File: config.mk
export PLATFORM = ihp-sg13g2
export DESIGN_NAME = alu_arbiter
export DESIGN_NICKNAME = d
export VERILOG_FILES = /design/src/rtl/alu_pkg.sv /design/src/rtl/alu_arbiter_rr_arb2.sv /design/src/rtl/alu_arbiter.sv
export SDC_FILE = /design/constraint.sdc
export NUM_CORES = 1
export LEC_CHECK = 0
export ABC_CLOCK_PERIOD_IN_PS = 1100
export BUFFER_PORTS_ARGS = -buffer_cell sg13g2_buf_2
export CORE_MARGIN = 22
export CORE_UTILIZATION = 46
export DETAILED_ROUTE_END_ITERATION = 12
export GPL_ROUTABILITY_DRIVEN = 0
export PLACE_DENSITY = 0.8
export SETUP_SLACK_MARGIN = 0.05
export SLEW_MARGIN = 10
export SYNTH_ARGS = -nofsm -noshare
export SYNTH_HDL_FRONTEND = slang
export SYNTH_SLANG_ARGS = --single-unit
File: constraint.sdc
create_clock -name clk -period 1.1 [get_ports clk]
set_input_delay 0.055 -clock clk [delete_from_list [all_inputs] [get_ports clk]]
set_output_delay 0.055 -clock clk [all_outputs]
set_load 0.005 [all_outputs]
File: src/rtl/alu_pkg.sv
// alu_pkg: shared definitions for the ALU arbiter slice.
// Holds the default operand/opcode widths, the ALU opcode encoding and the
// arbiter FSM state type. Imported by alu_arbiter and rr_arb2.
package alu_pkg;

    localparam int DATA_W = 8;
    localparam int OP_W   = 3;

    // ALU opcode encoding; 3'b101..3'b111 make the ALU return 0.
    localparam logic [2:0] OP_ADD = 3'b000;
    localparam logic [2:0] OP_SUB = 3'b001;
    localparam logic [2:0] OP_AND = 3'b010;
    localparam logic [2:0] OP_OR  = 3'b011;
    localparam logic [2:0] OP_XOR = 3'b100;

    typedef enum logic [1:0] {
        IDLE = 2'd0,
        EXEC = 2'd1,
        RESP = 2'd2
    } state_t;

endpackage

File: src/rtl/alu_arbiter_rr_arb2.sv
// rr_arb2: two-way round-robin grant, purely combinational.
// Ports:
//   valid0, valid1 : request valids
//   prio           : tie-break pointer, 0 favours requester 0
//   any            : at least one requester is valid
//   gnt            : winning requester index (0 or 1), meaningful when any=1
module rr_arb2
    import alu_pkg::*;
(
    input  logic valid0,
    input  logic valid1,
    input  logic prio,
    output logic any,
    output logic gnt
);

    assign any = valid0 | valid1;
    // A lone requester always wins; the pointer only breaks ties.
    assign gnt = (valid0 && valid1) ? prio : valid1;

endmodule

File: src/rtl/alu_arbiter.sv
// alu_arbiter: shares one external combinational ALU between two requesters.
// A command is accepted in IDLE, its operands drive the ALU during EXEC, the
// captured result is offered back to the granted requester in RESP.
// Optional feature macro: ALU_FLAGS_EN adds rsp0_zero/rsp1_zero outputs.
// Ports:
//   clk, rst                      : clock, synchronous active-high reset
//   reqN_valid/ready/op/a/b       : command handshake for requester N
//   rspN_valid/ready/data         : result handshake for requester N
//   alu_op, alu_a, alu_b          : registered operands to the ALU
//   alu_result                    : combinational ALU result
//   rspN_zero (ALU_FLAGS_EN only) : result-was-zero flag, travels with data
//
// state | meaning
// IDLE  | waiting for a command; ready follows the arbiter grant
// EXEC  | ALU sees latched operands; result captured at end of cycle
// RESP  | result held on rsp of granted requester until taken
module alu_arbiter #(
    parameter int DATA_W = alu_pkg::DATA_W,
    parameter int OP_W   = alu_pkg::OP_W
) (
    input  logic              clk,
    input  logic              rst,
    input  logic              req0_valid,
    output logic              req0_ready,
    input  logic [OP_W-1:0]   req0_op,
    input  logic [DATA_W-1:0] req0_a,
    input  logic [DATA_W-1:0] req0_b,
    output logic              rsp0_valid,
    input  logic              rsp0_ready,
    output logic [DATA_W-1:0] rsp0_data,
    input  logic              req1_valid,
    output logic              req1_ready,
    input  logic [OP_W-1:0]   req1_op,
    input  logic [DATA_W-1:0] req1_a,
    input  logic [DATA_W-1:0] req1_b,
    output logic              rsp1_valid,
    input  logic              rsp1_ready,
    output logic [DATA_W-1:0] rsp1_data,
    output logic [OP_W-1:0]   alu_op,
    output logic [DATA_W-1:0] alu_a,
    output logic [DATA_W-1:0] alu_b,
    input  logic [DATA_W-1:0] alu_result
`ifdef ALU_FLAGS_EN
    ,
    output logic              rsp0_zero,
    output logic              rsp1_zero
`endif
);

    import alu_pkg::*;

    state_t            state;
    logic              prio;
    logic              gnt_q;
    logic [OP_W-1:0]   op_q;
    logic [DATA_W-1:0] a_q;
    logic [DATA_W-1:0] b_q;
    logic [DATA_W-1:0] res_q;
    logic              rsp0_valid_q;
    logic              rsp1_valid_q;
    logic              arb_any;
    logic              arb_gnt;
    logic              take;
    logic              rsp_done;

    rr_arb2 u_arb (
        .valid0 (req0_valid),
        .valid1 (req1_valid),
        .prio   (prio),
        .any    (arb_any),
        .gnt    (arb_gnt)
    );

    // rst masks ready so nothing looks accepted while reset is held.
    assign take       = !rst && (state == IDLE) && arb_any;
    assign req0_ready = take && !arb_gnt;
    assign req1_ready = take && arb_gnt;

    assign rsp_done = (rsp0_valid_q && rsp0_ready) || (rsp1_valid_q && rsp1_ready);

    always_ff @(posedge clk) begin
        if (rst) begin
            state        <= IDLE;
            prio         <= 1'b0;
            gnt_q        <= 1'b0;
            op_q         <= '0;
            a_q          <= '0;
            b_q          <= '0;
            res_q        <= '0;
            rsp0_valid_q <= 1'b0;
            rsp1_valid_q <= 1'b0;
        end else begin
            case (state)
                IDLE: begin
                    if (arb_any) begin
                        op_q  <= arb_gnt ? req1_op : req0_op;
                        a_q   <= arb_gnt ? req1_a  : req0_a;
                        b_q   <= arb_gnt ? req1_b  : req0_b;
                        gnt_q <= arb_gnt;
                        prio  <= !arb_gnt;
                        state <= EXEC;
                    end
                end
                EXEC: begin
                    res_q        <= alu_result;
                    rsp0_valid_q <= !gnt_q;
                    rsp1_valid_q <= gnt_q;
                    state        <= RESP;
                end
                RESP: begin
                    if (rsp_done) begin
                        rsp0_valid_q <= 1'b0;
                        rsp1_valid_q <= 1'b0;
                        state        <= IDLE;
                    end
                end
                default: state <= IDLE;
            endcase
        end
    end

    assign alu_op     = op_q;
    assign alu_a      = a_q;
    assign alu_b      = b_q;
    assign rsp0_valid = rsp0_valid_q;
    assign rsp1_valid = rsp1_valid_q;
    assign rsp0_data  = res_q;
    assign rsp1_data  = res_q;

`ifdef ALU_FLAGS_EN
    logic zero_q;

    always_ff @(posedge clk) begin
        if (rst) begin
            zero_q <= 1'b0;
        end else if (state == EXEC) begin
            zero_q <= (alu_result == '0);
        end
    end

    assign rsp0_zero = zero_q;
    assign rsp1_zero = zero_q;
`else
    // No result flags in this build.
`endif

endmodule
==> results of run 1 <==
## where the power goes
part           switching, mW  total (mW)  internal [mW]
Sequential            0.0470        1.82           1.77
Combinational          0.190       0.418          0.227
Clock                  0.302       0.621          0.318
Total                  0.540        2.86           2.32
## layout by cell type, fill, tap and decap left out, types with 2 or more instances in the layout
cell type and count:
a21o_1 2, a21oi_1 18, a22oi_1 20, buf_1 17
buf_2 92, buf_4 10, dfrbpq_1 31, dfrbpq_2 2
dlygate4sd3_1 20, inv_1 10, nand2_1 49, nand2b_1 2
nor2_1 2, nor2b_1 3, nor4_1 2, or2_1 2
tiehi 33
## critical path, stage by stage (launching register included)
cell,delay (ns)
dfrbpq_2,0.21
nor2_2,0.09
and4_2,0.23
buf_2,0.11
buf_2,0.08
## sequential cells by signal (all words and copies together), names as in the netlist
signal / count
state: 2
alu_op: 3
alu_a: 8
rsp0_valid: 1
alu_b: 8
prio: 1
rsp0_data: 8
rsp1_valid: 1
gnt_q: 1
## cells by family after synthesis
| logic type | after synthesis | synth area share |
|---|---|---|
| buf+inv | 20 | 0.0648 |
| flops | 33 | 0.583 |
| compound gates | 41 | 0.152 |
| simple gates | 67 | 0.198 |
| other cells | 1 | 0.00262 |
## what timing repair did
action	4_1_cts	5_1_grt
pin swaps	1	2
setup buffers	0	7
hold buffers	18	2
gates resized for setup	3	4
gates cloned	0	0
endpoints found under the hold margin	18	2
endpoints found under the setup margin	2	6
## stage by stage
step,setup WS [ns],cells
2_1_floorplan,0.170,194
3_3_place_gp,0.136,280
3_5_place_dp,0.112,280
4_1_cts,0.0546,314
5_1_grt,0.0361,323
6_report,0.0912,323
## worst min path at each step
stage / from / endpoint / depth (start not counted)
final: req0_a[3] / alu_a[3] / 3
after detailed placement: req1_b[3] / alu_b[3] / 3
after global placement: req1_b[3] / alu_b[3] / 3
after floorplan: req1_b[3] / alu_b[3] / 2
after global routing: req0_a[3] / alu_a[3] / 3
after CTS: req0_a[3] / alu_a[3] / 3
## layer usage
metal	vias up	routed length (µm)	track usage
Metal1	856	-	-
Metal3	8	3120	0.107
Metal4	0	15	0
Metal5	-	0	0
Metal2	685	4100	0.177
## cell type report
class | instances | area (µm²) | area share
inverters | 3 | 16.3 | 0.00378
flip-flops and latches | 33 | 1620 | 0.375
multi-input cells | 108 | 974 | 0.226
repair buffers | 130 | 1300 | 0.301
clock inverters | 7 | 38.1 | 0.00882
clock buffers | 9 | 131 | 0.0303
tie cells | 33 | 240 | 0.0555
==> flow_metrics.tcl, run 1 <==
set metrics [dict create \
    ys_types 22 \
    clock-sinks 33 \
    clock-root-buffer "buf_4" \
    routedWlPerCell_um 22.4 \
    synth_area_per_cell_um2 17.1 \
    irDropWorstVdd_mv 6.30 \
    cts_buffers 9 \
    finalSetupTns_ns 0 \
    worst_slew_pin_slew_ns 0.219 \
    synthTopCellsByArea "dfrbpq_1, nand2_1, a22oi_1, a21oi_1, buf_1" \
    worst_setup_path_start_kind "flop" \
    grt_start_max_net_pins 9 \
    track_usage 0.0687 \
    synth-main-ff-cell "dfrbpq_1" \
    diodes 0 \
    required_ns 1.04 \
    startpoint "state[0]" \
    tritoncts "built" \
    drive_gt1_frac 0.337 \
    cp_data_arrival_time_ns 0.95 \
    p_leak_nw 126 \
    yosysSeqAreaShare 0.583 \
    route.detailed.drc 0 \
    final_util 0.739 \
    synth_top_cell_by_area "dfrbpq_1" \
    drv_slew 0 \
    finalCritPeriodShare 0.917 \
    postLayoutCellArea_um2 4320 \
    fin_nets 370 \
    worstSetupEndpoint "req0_ready" \
    grt_pass1_wl_mm 10.6 \
    reg2regPathDepth 7 \
    n_fill_cell 272 \
    area_delta_synth_final_pct 55.8 \
    initial_core_util 0.475 \
    h-tree-depth 3 \
    max_freq_mhz 991 \
    die_w_um 122 \
    core_um2 5840 \
    yosys_warnings 1 \
    setup_violations 0 \
    timing.rr.start "state[0]" \
    drv_fanout 0 \
    dr.pass1.iters 4 \
    first_global_vias 1618 \
    max-cap-violations 0 \
    synth_area_um2 2770 \
    placedInstanceArea_um2 3750 \
    rsz0062_at_grt "yes" \
    ant_nets 0 \
    period_minus_slack_ns 1.01 \
    drtIter0Drc 43 \
    grt-ovfl-total 0 \
    fin_hold_ws_ns 0.00905 \
    synth_commonest_cells "nand2_1, dfrbpq_1, a22oi_1" \
    tap-cell-count 0 \
    vias 1549 \
    r2r_slack_ns 0.13 \
    antenna_found_initial 0 \
    crit_type "reg -> out" \
    hold_violations 0 \
    drt-total-wl_mm 7.23 \
    synthDominantCellAreaShare 0.583 \
    r2r-end "alu_op[1]" \
    outcome "finished, final reports clean" \
    crit_path_end_kind "output pin" \
    viasPerCell 4.80 \
    cts.reportedPaths.clkPinSlew_ns 0.04 \
    dp_hpwl_mm 5.54 \
    clock_latency_ns 0.22 \
    power_mw 2.86 \
    relSlewSlack 0.913 \
    ios 91 \
    io_buffers 90 \
    die_h_um 122 \
    path_max_fanout 5 \
    hp-class "in -> reg" \
    ys_seq_elements 33 \
    rows 20 \
    clock_path_buffers 2 \
    power_density_nw_per_um2 662 \
    dieArea_um2 14800 \
    skew_ns 0.00227 \
    synth_most_common_cell "nand2_1" \
    syn_inst 162 \
]
Note: power is estimated with default switching activity, not from simulation.
==> run 2: changes to the inputs <==
- CORE_UTILIZATION: 46 -> 48
- SLEW_MARGIN: 10 -> 20
- SYNTH_HIERARCHICAL: not set -> 1
==> run 2 against run 1 <==
Synthesized area increased by 17%. Largest power group unchanged. Total power increased by 4.7%. Flip-flop and latch count unchanged.
==> flow_metrics.tcl, run 2 <==
set metrics [dict create \
    outcome "finished, final reports clean" \
    timing.rr.start "prio" \
    wl_metal3_mm 3.06 \
    drv_fanout 0 \
    ys_types 26 \
    synth-main-ff-cell "dfrbpq_1" \
    final_cells 335 \
    final_common_cell "buf_2" \
    relSlewSlack 0.934 \
    r2r_slack_ns 0.11 \
    tap-cell-count 0 \
    worst_slew_pin_slew_ns 0.166 \
    synth_area_per_cell_um2 17.1 \
    drtIter0Drc 81 \
    hp-class "in -> reg" \
    r2r-end "alu_a[6]" \
    diodes 0 \
    clock-sinks 33 \
    path_max_fanout 8 \
    dp_cells 310 \
    final_cell_mix "buf_2, nor3_1, dfrbpq_1, tiehi, a21oi_1" \
    setup_ws_ns 0.114 \
    fin_nets 382 \
    routedWlPerCell_um 23.0 \
    worst_setup_path_start_kind "flop" \
    die_w_um 126 \
    h-tree-depth 3 \
    cp_data_arrival_time_ns 1.09 \
    ys_seq_elements 33 \
    required_ns 1.20 \
    min_to "rsp0_data[5]" \
    clock_path_buffers 2 \
    cts.reportedPaths.clkPinSlew_ns 0.04 \
    drv_slew 0 \
    skew_ns 0.00584 \
    finalCritPeriodShare 0.897 \
    cts_buffers 9 \
    crit_path_end_kind "flop" \
    clock_latency_ns 0.22 \
    yosysSeqAreaShare 0.499 \
    rsz0062_at_grt "yes" \
    multi_input_area_um2 1360 \
    yosys_warnings 4 \
    synthTopCellsByArea "dfrbpq_1, mux2_1, nor3_1, a21oi_1, nand2_1" \
    tritoncts "built" \
    drt-total-wl_mm 7.70 \
    grt_pass1_wl_mm 11.3 \
    p_leak_nw 153 \
    finalSetupTns_ns 0 \
    synth_area_um2 3240 \
    first_global_vias 1796 \
    rows 21 \
    synth_most_common_cell "nor3_1" \
    max_freq_mhz 1010 \
    power_density_nw_per_um2 663 \
    metal2Wirelength_mm 4.47 \
    regArea_um2 1620 \
    irDropWorstVdd_mv 7.84 \
    clock-root-buffer "buf_4" \
    synth_commonest_cells "nor3_1, dfrbpq_1, a21oi_1" \
    drive_gt1_frac 0.337 \
    crit_type "reg -> reg" \
    ios 91 \
    wl_metal4_um 171 \
    route.detailed.drc 0 \
    period_minus_slack_ns 0.986 \
    dp_hpwl_mm 6.28 \
    hold_violations 0 \
    area_delta_synth_final_pct 39.2 \
    die_h_um 126 \
    ant_nets 0 \
    hold_depth 3 \
    track_usage 0.0669 \
    min-delay-start "alu_result[5]" \
    vias 1742 \
    dr.pass1.iters 4 \
    grt-ovfl-total 0 \
    antenna_found_initial 0 \
    synthDominantCellAreaShare 0.499 \
    n_fill_cell 321 \
    io_buffers 90 \
    syn_inst 190 \
    viasPerCell 5.20 \
    synth_top_cell_by_area "dfrbpq_1" \
    max-cap-violations 0 \
    core_um2 6520 \
    initial_core_util 0.498 \
    fin_hold_ws_ns 0.0120 \
    setup_violations 0 \
    reg2regPathDepth 6 \
    place_ws_ns 0.0907 \
    dieArea_um2 15900 \
    grt_start_max_net_pins 9 \
]
[run 2: critical path, cell delays in order, from the launching register on]
cell and delay [ns]:
dfrbpq_1 0.18, nand2b_1 0.07, and2_1 0.12, buf_2 0.16, mux2_1 0.19, nor3_1 0.09, nor3_1 0.05
[run 2: logic make-up (layout without fill, tap and decap cells)]
logic type	after synthesis	after routing	share of synthesized area
buffers and inverters	27	140	0.0800
other	1	33	0.00224
DFF	33	33	0.499
muxes	19	19	0.106
and+or+nand+nor	76	76	0.213
AOI/OAI and AO/OA	34	34	0.100
[run 2: power breakdown]
part	switching, mW	internal, mW
sequential	0.0526	1.79
clock	0.288	0.318
combinational	0.255	0.289
total	0.596	2.40
[run 2: final cells by class]
class,count,area share
flip-flops and latches,33,0.358
repair buffers,121,0.246
multi-input cells,129,0.301
tie cells,33,0.0531
clock buffers,9,0.0290
inverters,3,0.00402
clock inverters,7,0.00844
[run 2: per-layer routing]
| layer | global-route usage | part of all wire |
|---|---|---|
| Metal2 | 0.185 | 0.58 |
| Metal5 | 0 | 0 |
| Metal4 | 0 | 0.022 |
| Metal3 | 0.0947 | 0.40 |
[run 2: repair_timing]
| action | in CTS | in global routing |
|---|---|---|
| endpoints found under the setup margin | 1 | 19 |
| cloned | 0 | 0 |
| resized for setup | 1 | 3 |
| setup buffers | 0 | 3 |
| hold endpoints to repair | 3 | 3 |
| hold buffers | 3 | 3 |
| pin swaps | 0 | 1 |
[run 2: stage by stage]
stage          utilization  cell area [µm²]  power (mW)
2_1_floorplan            -             3470        2.17
3_3_place_gp         0.647             4220        2.37
3_5_place_dp         0.647             4220        2.39
4_1_cts              0.681             4440        3.00
5_1_grt              0.693             4510        3.13
6_report             0.693             4510        2.99
[run 2: worst max-delay path by stage]
| stage | startpoint | to | slack (ns) |
|---|---|---|---|
| floorplan | prio | alu_a[0] | 0.20 |
| global placement | prio | alu_b[7] | 0.16 |
| detailed placement | prio | alu_b[3] | 0.09 |
| CTS | prio | req0_ready | 0.07 |
| global route | prio | req0_ready | 0.02 |
| finish | prio | alu_a[6] | 0.11 |
==> run 3: changes to the inputs <==
- BUFFER_PORTS_ARGS: -buffer_cell sg13g2_buf_2 -> -buffer_cell sg13g2_buf_4
==> run 3 against run 2 <==
Sequential share of layout area is 3.8 points lower. Worst setup slack worse by 0.064 ns. Critical path type is now in -> out. Wire length is 6.5% higher. Sequential power is essentially flat. Hold slack gained 0.011 ns. Non-clock buffer count rose by 1. Clock skew is 0.0012 ns lower. Flip-flop and latch count unchanged. Clock-buffer cell count stayed put.
==> flow_metrics.tcl, run 3 (synthesis gave the netlist of run 2 again) <==
set metrics [dict create \
    n_fill_cell 292 \
    routed.top_layer "Metal4" \
    period_minus_slack_ns 1.05 \
    setup_ws_ns 0.0493 \
    irDropWorstVdd_mv 7.84 \
    max_freq_mhz 952 \
    grt-ovfl-total 0 \
    die_h_um 126 \
    h-tree-depth 3 \
    worst_setup_path_start_kind "input port" \
    cp_data_arrival_time_ns 1.00 \
    antenna_found_initial 0 \
    p_leak_nw 133 \
    clock-sinks 33 \
    regArea_um2 1620 \
    relSlewSlack 0.920 \
    final_common_cell "buf_4" \
    clock-root-buffer "buf_4" \
    r2r-end "alu_b[1]" \
    fin_hold_ws_ns 0.0231 \
    path_cells "dlygate4sd3_1, buf_4, buf_1, nor4_2, buf_4" \
    hold_violations 0 \
    max-cap-violations 0 \
    first_global_vias 1840 \
    dp_hpwl_mm 6.81 \
    drive_gt1_frac 0.345 \
    die_w_um 126 \
    worst_slew_pin_slew_ns 0.201 \
    timing.rr.start "prio" \
    tritoncts "built" \
    ios 91 \
    finalSetupTns_ns 0 \
    crit_type "in -> out" \
    finalCritPeriodShare 0.955 \
    wl_metal4_um 61 \
    area_delta_synth_final_pct 55.8 \
    initial_core_util 0.498 \
    drv_fanout 0 \
    ant_nets 0 \
    cts.reportedPaths.clkPinSlew_ns 0.04 \
    min-delay-start "alu_result[7]" \
    grt_start_max_net_pins 9 \
    dieArea_um2 15900 \
    drtIter0Drc 78 \
    crit_path_end_kind "output pin" \
    startpoint "rst" \
    final_cells 336 \
    skew_ns 0.00462 \
    rows 21 \
    slowest_stage "dlygate4sd3_1" \
    power_density_nw_per_um2 617 \
    multi_input_area_um2 1370 \
    outcome "finished, final reports clean" \
    drt-total-wl_mm 8.20 \
    diodes 0 \
    hold_depth 3 \
    fin_nets 383 \
    setup_violations 0 \
    place_ws_ns 0.0633 \
    cpMostUsedCell "buf_4" \
    drv_slew 0 \
    path_max_fanout 8 \
    dr.pass1.iters 4 \
    core_um2 6520 \
    dp_cells 309 \
    route.detailed.drc 0 \
    min_to "rsp0_data[7]" \
    max_stage_delay_ns 0.36 \
    metal2Wirelength_mm 5.00 \
    wl_metal3_mm 3.14 \
    clock_path_buffers 2 \
    track_usage 0.0725 \
    reg2regPathDepth 6 \
    viasPerCell 5.04 \
    cts_buffers 9 \
    final_cell_mix "buf_4, nor3_1, tiehi" \
    routedWlPerCell_um 24.4 \
    grt_pass1_wl_mm 12.5 \
    r2r_slack_ns 0.05 \
    tap-cell-count 0 \
    rsz0062_at_grt "yes" \
    io_buffers 90 \
    hp-class "in -> reg" \
    required_ns 1.04 \
    clock_latency_ns 0.22 \
    vias 1693 \
]
-- run 3: cell types whose count changed in the layout (fill, tap and decap cells not counted), moves of 2 or more --
cell           delta
dfrbpq_2          +2
dfrbpq_1          -2
buf_4            +90
dlygate4sd3_1     +2
buf_2            -92
-- run 3: cell type report --
type                    count  share of cell area
repair buffers            122               0.324
flip-flops and latches     33               0.321
multi-input cells         129               0.271
tie cells                  33              0.0474
clock buffers               9              0.0259
clock inverters             7             0.00754
inverters                   3             0.00359
-- run 3: routing by layer --
metal   vias to the layer above  global-route usage
Metal5                        -                   0
Metal1                      938                   -
Metal4                        0                   0
Metal2                      741               0.200
Metal3                       14               0.103
-- run 3: worst max path at each step --
stage                     slack (ns)  cells after the start    endpoint
after CTS                       0.05                      6    alu_b[1]
after global placement          0.13                      4       gnt_q
final                           0.05                      5  req0_ready
after global routing           -0.04                      5  req0_ready
after detailed placement        0.06                      6    alu_b[1]
after floorplan                 0.20                      6    alu_a[0]
-- run 3: critical path, delay by kind of cell --
family | cells | cell delay [ns]
buffers and inverters | 4 | 0.77
AND/OR/NAND/NOR | 1 | 0.17
-- run 3: where the power goes --
part / switching (mW) / total [mW] / internal, mW
Clock: 0.288 / 0.607 / 0.318
Sequential: 0.0610 / 1.85 / 1.79
Combinational: 0.264 / 0.656 / 0.392
-- run 3: repair_timing --
| action | CTS | global route |
|---|---|---|
| pin swaps | 1 | 2 |
| gates resized for setup | 1 | 8 |
| endpoints found under the setup margin | 1 | 22 |
| endpoints found under the hold margin | 3 | 5 |
| hold buffers | 3 | 5 |
| cloned | 0 | 0 |
| setup buffers | 0 | 3 |
-- run 3: metrics by stage --
step                power (mW)  cell area (µm²)  utilization
detailed placement        2.50             4700        0.721
CTS                       3.11             4920        0.755
floorplan                 2.17             3470            -
finish                    3.12             5050        0.776
global placement          2.48             4700        0.721
global route              3.26             5050        0.776
